--- config.mk ---
export PLATFORM = asap7
export DESIGN_NAME = ascon_perm_sequencer
export DESIGN_NICKNAME = d
export VERILOG_FILES = /design/src/rtl/ascon_pack.sv /design/src/rtl/permutation_elementaire.sv /design/src/rtl/ascon_perm_sequencer.sv
export SDC_FILE = /design/constraint.sdc
export NUM_CORES = 2
export LEC_CHECK = 0
export BUFFER_PORTS_ARGS = -buffer_cell BUFx2_ASAP7_75t_R
export CAP_MARGIN = 20
export CELL_PAD_IN_SITES_DETAIL_PLACEMENT = 1
export CELL_PAD_IN_SITES_GLOBAL_PLACEMENT = 1
export CORE_MARGIN = 1.2
export CORE_UTILIZATION = 30
export CORNER = TC
export DETAILED_ROUTE_END_ITERATION = 7
export PLACE_DENSITY_LB_ADDON = 0.1
export SYNTH_ARGS = -nofsm -noshare
export SYNTH_HDL_FRONTEND = slang
export SYNTH_HIERARCHICAL = 1
export SYNTH_MINIMUM_KEEP_SIZE = 0
export SYNTH_SLANG_ARGS = --single-unit
--- constraint.sdc ---
# times in ps, capacitances in fF
create_clock -name clock_i -period 950 [get_ports clock_i]
set_clock_uncertainty 5 [all_clocks]
set_input_delay 47.5 -clock clock_i [delete_from_list [all_inputs] [get_ports clock_i]]
set_output_delay 47.5 -clock clock_i [all_outputs]
set_load 2 [all_outputs]
--- src/rtl/ascon_pack.sv ---
// Shared ASCON types and constants for the permutation datapath and its sequencer.
package ascon_pack;

  // x0..x4 as five 64-bit words; index 0 is x0
  typedef logic [4:0][63:0] type_state;

  typedef enum logic [1:0] {
    ROUNDS_12 = 2'b00,
    ROUNDS_8  = 2'b01,
    ROUNDS_6  = 2'b10
  } type_rounds;

  typedef enum logic [1:0] {
    IDLE,
    RUN,
    DONE
  } type_seq_fsm;

  localparam logic [3:0] FIRST_ROUND_12 = 4'd0;
  localparam logic [3:0] FIRST_ROUND_8  = 4'd4;
  localparam logic [3:0] FIRST_ROUND_6  = 4'd6;

endpackage

--- src/rtl/permutation_elementaire.sv ---
// One ASCON round: constant addition, bitsliced 5-bit S-box layer, linear diffusion.
module permutation_elementaire
  import ascon_pack::*;
(
  input  type_state  state_i,
  input  logic [3:0] round_i,
  output type_state  state_o
);

  function automatic logic [63:0] rotr(input logic [63:0] v, input int s);
    return (v >> s) | (v << (64 - s));
  endfunction

  logic [63:0] a0, a1, a2, a3, a4;
  logic [63:0] b0, b1, b2, b3, b4;
  logic [63:0] c0, c1, c2, c3, c4;
  logic [63:0] d0, d1, d2, d3, d4;

  // Round constant is ((15 - r) << 4) | r, i.e. {~r, r}
  assign a0 = state_i[0];
  assign a1 = state_i[1];
  assign a2 = state_i[2] ^ {56'd0, ~round_i, round_i};
  assign a3 = state_i[3];
  assign a4 = state_i[4];

  assign b0 = a0 ^ a4;
  assign b1 = a1;
  assign b2 = a2 ^ a1;
  assign b3 = a3;
  assign b4 = a4 ^ a3;

  assign c0 = b0 ^ (~b1 & b2);
  assign c1 = b1 ^ (~b2 & b3);
  assign c2 = b2 ^ (~b3 & b4);
  assign c3 = b3 ^ (~b4 & b0);
  assign c4 = b4 ^ (~b0 & b1);

  assign d0 = c0 ^ c4;
  assign d1 = c1 ^ c0;
  assign d2 = ~c2;
  assign d3 = c3 ^ c2;
  assign d4 = c4;

  assign state_o[0] = d0 ^ rotr(d0, 19) ^ rotr(d0, 28);
  assign state_o[1] = d1 ^ rotr(d1, 61) ^ rotr(d1, 39);
  assign state_o[2] = d2 ^ rotr(d2, 1)  ^ rotr(d2, 6);
  assign state_o[3] = d3 ^ rotr(d3, 10) ^ rotr(d3, 17);
  assign state_o[4] = d4 ^ rotr(d4, 7)  ^ rotr(d4, 41);

endmodule

--- src/rtl/ascon_perm_sequencer.sv ---
// Iterates one ASCON round per clock to build p^12 / p^8 / p^6 with a start/done handshake.
module ascon_perm_sequencer
  import ascon_pack::*;
#(
  parameter logic [3:0] ROUND_LAST = 4'd11
) (
  input  logic       clock_i,
  input  logic       reset_i,
  input  logic       start_i,
  input  logic [1:0] rounds_i,
  input  type_state  state_i,
  output type_state  state_o,
  output logic       busy_o,
  output logic       done_o,
  output logic [3:0] round_o
);

  type_seq_fsm fsm_q;
  type_state   state_q;
  type_state   state_nxt;
  logic [3:0]  cnt_q;
  logic [3:0]  first_round;

  permutation_elementaire p_round (
    .state_i (state_q),
    .round_i (cnt_q),
    .state_o (state_nxt)
  );

  // Shorter permutations run the tail of the 12-round schedule; 2'b11 falls back to 12
  always_comb begin
    first_round = FIRST_ROUND_12;
    case (rounds_i)
      ROUNDS_8: first_round = FIRST_ROUND_8;
      ROUNDS_6: first_round = FIRST_ROUND_6;
      default:  first_round = FIRST_ROUND_12;
    endcase
  end

  always_ff @(posedge clock_i or posedge reset_i) begin
    if (reset_i) begin
      fsm_q   <= IDLE;
      state_q <= '0;
      cnt_q   <= '0;
      busy_o  <= 1'b0;
      done_o  <= 1'b0;
    end else begin
      case (fsm_q)
        IDLE: begin
          done_o <= 1'b0;
          if (start_i) begin
            state_q <= state_i;
            cnt_q   <= first_round;
            busy_o  <= 1'b1;
            fsm_q   <= RUN;
          end
        end
        RUN: begin
          state_q <= state_nxt;
          if (cnt_q == ROUND_LAST) begin
            busy_o <= 1'b0;
            done_o <= 1'b1;
            fsm_q  <= DONE;
          end else begin
            cnt_q <= cnt_q + 4'd1;
          end
        end
        DONE: begin
          done_o <= 1'b0;
          fsm_q  <= IDLE;
        end
        default: begin
          busy_o <= 1'b0;
          done_o <= 1'b0;
          fsm_q  <= IDLE;
        end
      endcase
    end
  end

  assign state_o = state_q;
  assign round_o = cnt_q;

endmodule
==> metrics.log <==
INFO  metric status = complete, but fails checks
INFO  metric failed_checks = max-slew violations
INFO  metric normalized_max_slew_margin = -5.96%
INFO  metric m3RoutedLength = 11300 µm
INFO  metric grtUsagem4 = 3.94%
INFO  metric timing.max_cap.violations = 0
INFO  metric synth.ff_latch_count = 328
INFO  metric die_height = 44.7 µm
INFO  metric unrepaired_setup_endpoints_after_global_routing = no
INFO  metric worst_ep_required_time = 1025 ps
INFO  metric port-buffer-count = 650
INFO  metric syn_inst = 4078
INFO  metric placement_rows = 155
INFO  metric post_synth.cell_area_avg = 0.131 µm²
INFO  metric syn_area = 536 µm²
INFO  metric finalMaxSlewViolations = 76
INFO  metric cts_tree = built
INFO  metric crit_type = register to register
INFO  metric worstPathCellList = INVx8 > BUFx10 > BUFx3 > AND3x1 > AO21x1 > BUFx2 > OA21x2
INFO  metric worst_hold_path_type = input port to register
INFO  metric cpPeakStageDelay = 102 ps
INFO  metric hold_path_end = state_o[138]
INFO  metric clock_tree.htree_level_count = 1
INFO  metric hold_path_startpoint = state_i[138]
INFO  metric initial_core_util = 30.4%
INFO  metric core = 0.00176 mm²
INFO  metric sequential_cell_area = 124 µm²
INFO  metric cts.sink_count = 328
INFO  metric worst_hold_slack = 8.74 ps
INFO  metric postLayoutSetupSlackWorst = 402 ps
INFO  metric grt_first_pass_wirelength = 31000 µm
INFO  metric fin_nets = 5891
INFO  metric worst-slew-pin-transition = 339 ps
INFO  metric crit_arrival = 624 ps
INFO  metric routed-wl-m4 = 2070 µm
INFO  metric final_min_period_over_clock_period = 57.7%
INFO  metric ant_nets = 0
INFO  metric cts_made_buffers = 25
INFO  metric overflow = 0
INFO  metric n_fill_cell = 11066
INFO  metric critical-path-slowest-cell = BUFx3
INFO  metric maximum_clock_frequency = 1820 MHz
INFO  metric layout_min_cycle_time = 548 ps
INFO  metric clock_latency = 109 ps
INFO  metric rr_worst_depth = 7
INFO  metric yosysSeqAreaShare = 23.2%
INFO  metric groute.layer.m2.usage = 32.2%
INFO  metric clockBufferDepth = 3
INFO  metric ys_warn_count = 33
INFO  metric n_antenna_cell = 0
INFO  metric setup_viol = 0
INFO  metric design.portCount = 651
INFO  metric multi_input_area = 371 µm²
INFO  metric final_core_utilization = 36.9%
INFO  metric routed_wirelength = 23700 µm
INFO  metric routedLengthm2 = 9600 µm
INFO  metric via_per_inst = 7.62
INFO  metric pin_count_of_the_biggest_net_entering_global_routing = 171
INFO  metric postCtsSetupBuffers = 0
INFO  metric gp_routability_congestion = 0.632
INFO  metric cts-root-buf = BUFx8
INFO  metric clkSlewWorstSetupHoldPaths = 17 ps
INFO  metric route.vias.total = 45495
INFO  metric drt-pass1-iter-count = 5
INFO  metric r2r_end = state_o[227]
INFO  metric worst_hold_path.num_cells = 5
INFO  metric setup.reg_to_reg.worst_slack = 402 ps
INFO  metric grt_pass1_vias = 38630
INFO  metric overall_global_routing_resource_usage = 13.6%
INFO  metric synth_cell_type_count = 28
INFO  metric use_m3 = 27.7%
INFO  metric timing.rr.start = fsm_q[0]
INFO  metric critPathCaptureType = register
INFO  metric hpwl = 19200 µm
INFO  metric hold_viol = 0
INFO  metric post_route_cells_drive_above_1_share = 50.2%
INFO  metric floorplan.die_area = 0.00199 mm²
INFO  metric drt-initial-drc-count = 755
INFO  metric pre_cts_slack = 471 ps
INFO  metric critical_path_peak_fanout = 169
INFO  metric die_width = 44.7 µm
INFO  metric syn_to_final_growth = 21.6%
INFO  metric gr-max-usage-layer = M2
INFO  metric post_drt_wl_per_cell = 3.97 µm
INFO  metric drc_errors = 0
INFO  metric setup.worst_path.start_class = register
INFO  metric setup-tns-final = 0 ps
## sequential cells by signal, summed over array words and instances, names as in the netlist
register and count:
state_o 320, round_o 4, fsm_q 2, busy_o 1, done_o 1
## cell usage in the layout (no fill, tap or decap)
master	Yosys	final
AO21x1	459	459
INVx3	1	3
INVx2	1	1
OA33x2	1	1
XOR2x1	63	63
OA21x2	373	373
BUFx24	0	2
OR3x1	59	59
BUFx2	139	1356
INVx5	0	1
INVx1	397	396
INVx4	0	3
XNOR2x2	760	760
AND2x2	61	61
XNOR2x1	222	222
AND3x1	328	328
BUFx8	0	8
AOI21x1	1	1
BUFx6f	47	10
NAND2x1	385	385
BUFx16f	0	22
DFFASRHQNx1	328	328
BUFx10	0	9
TIEHIx1	1	328
OR4x1	1	1
OA222x2	1	1
OAI22x1	1	1
BUFx3	27	8
AO221x1	1	1
NOR2x1	206	206
INVx8	0	2
OAI21x1	3	3
XOR2x2	180	180
NAND2x2	1	1
## layer usage
layer	vias up	share of wire, %
M7	-	0
M4	490	8.7
M3	2665	48
M1	15088	-
M5	4	3.0
M2	27248	41
M6	0	0.051
## per-stage QoR
| step | instances | area (µm²) |
|---|---|---|
| after floorplan | 4405 | 550 |
| after global placement | 5222 | 589 |
| after detailed placement | 5222 | 589 |
| after CTS | 5969 | 651 |
| after global routing | 5971 | 651 |
| final | 5971 | 651 |
## synthesized netlist by cell type, drive strengths merged
cell type  count  area (µm²)
XNOR2        982         161
AO21         459        40.2
INV          399        17.5
NAND2        386        33.8
OA21         373        38.1
AND3         328        28.7
DFFASRHQN    328         124
BUF          244        23.0
XOR2         243        39.9
NOR2         206        18.0
AND2          61        5.34
OR3           59        5.16
OAI21          3       0.350
AO221          1       0.146
AOI21          1       0.117
OA222          1       0.175
OA33           1       0.146
OAI22          1       0.146
OR4            1       0.102
TIEHI          1      0.0437
## worst max-delay path, delay by kind of cell (launching register included)
kind	cells	cell delay (ps)
and+or+nand+nor	1	46
buffers and inverters	4	245
AOI/OAI and AO/OA	2	36
DFF	1	90
## area by class of cell
cell class	instances	share of cell area (%)
multi-input cells	3106	57.0
flip-flops and latches	328	19.1
repair buffers	1378	15.8
inverters	399	2.71
tie cells	328	2.20
well taps	388	1.74
clock buffers	37	1.44
clock inverters	7	0.0895
## timing repair
item                                    4_1_cts  5_1_grt
hold buffers                                703        0
endpoints found under the hold margin       399        0
endpoints found under the setup margin        0        0
## logic make-up after synthesis
kind of cell / count (synthesis) / synth area share, %
buffers and inverters: 643 / 7.55
other: 1 / 0.00816
DFF: 328 / 23.2
xor gates and xnor gates: 1225 / 37.4
AOI/OAI and AO/OA: 840 / 14.8
and+or+nand+nor: 1041 / 17.0
## worst max path at each step
stage	slack, ps	cells after the start	to	start
after detailed placement	471	6	state_o[166]	fsm_q[0]
final	402	7	state_o[227]	fsm_q[0]
after global routing	399	7	state_o[227]	fsm_q[0]
after floorplan	450	1	busy_o	reset_i
after global placement	465	4	state_o[246]	fsm_q[0]
after CTS	446	7	state_o[228]	fsm_q[0]
Power is not shown: default switching activity piles up to over one toggle a cycle in this logic, so the estimate is an artifact.
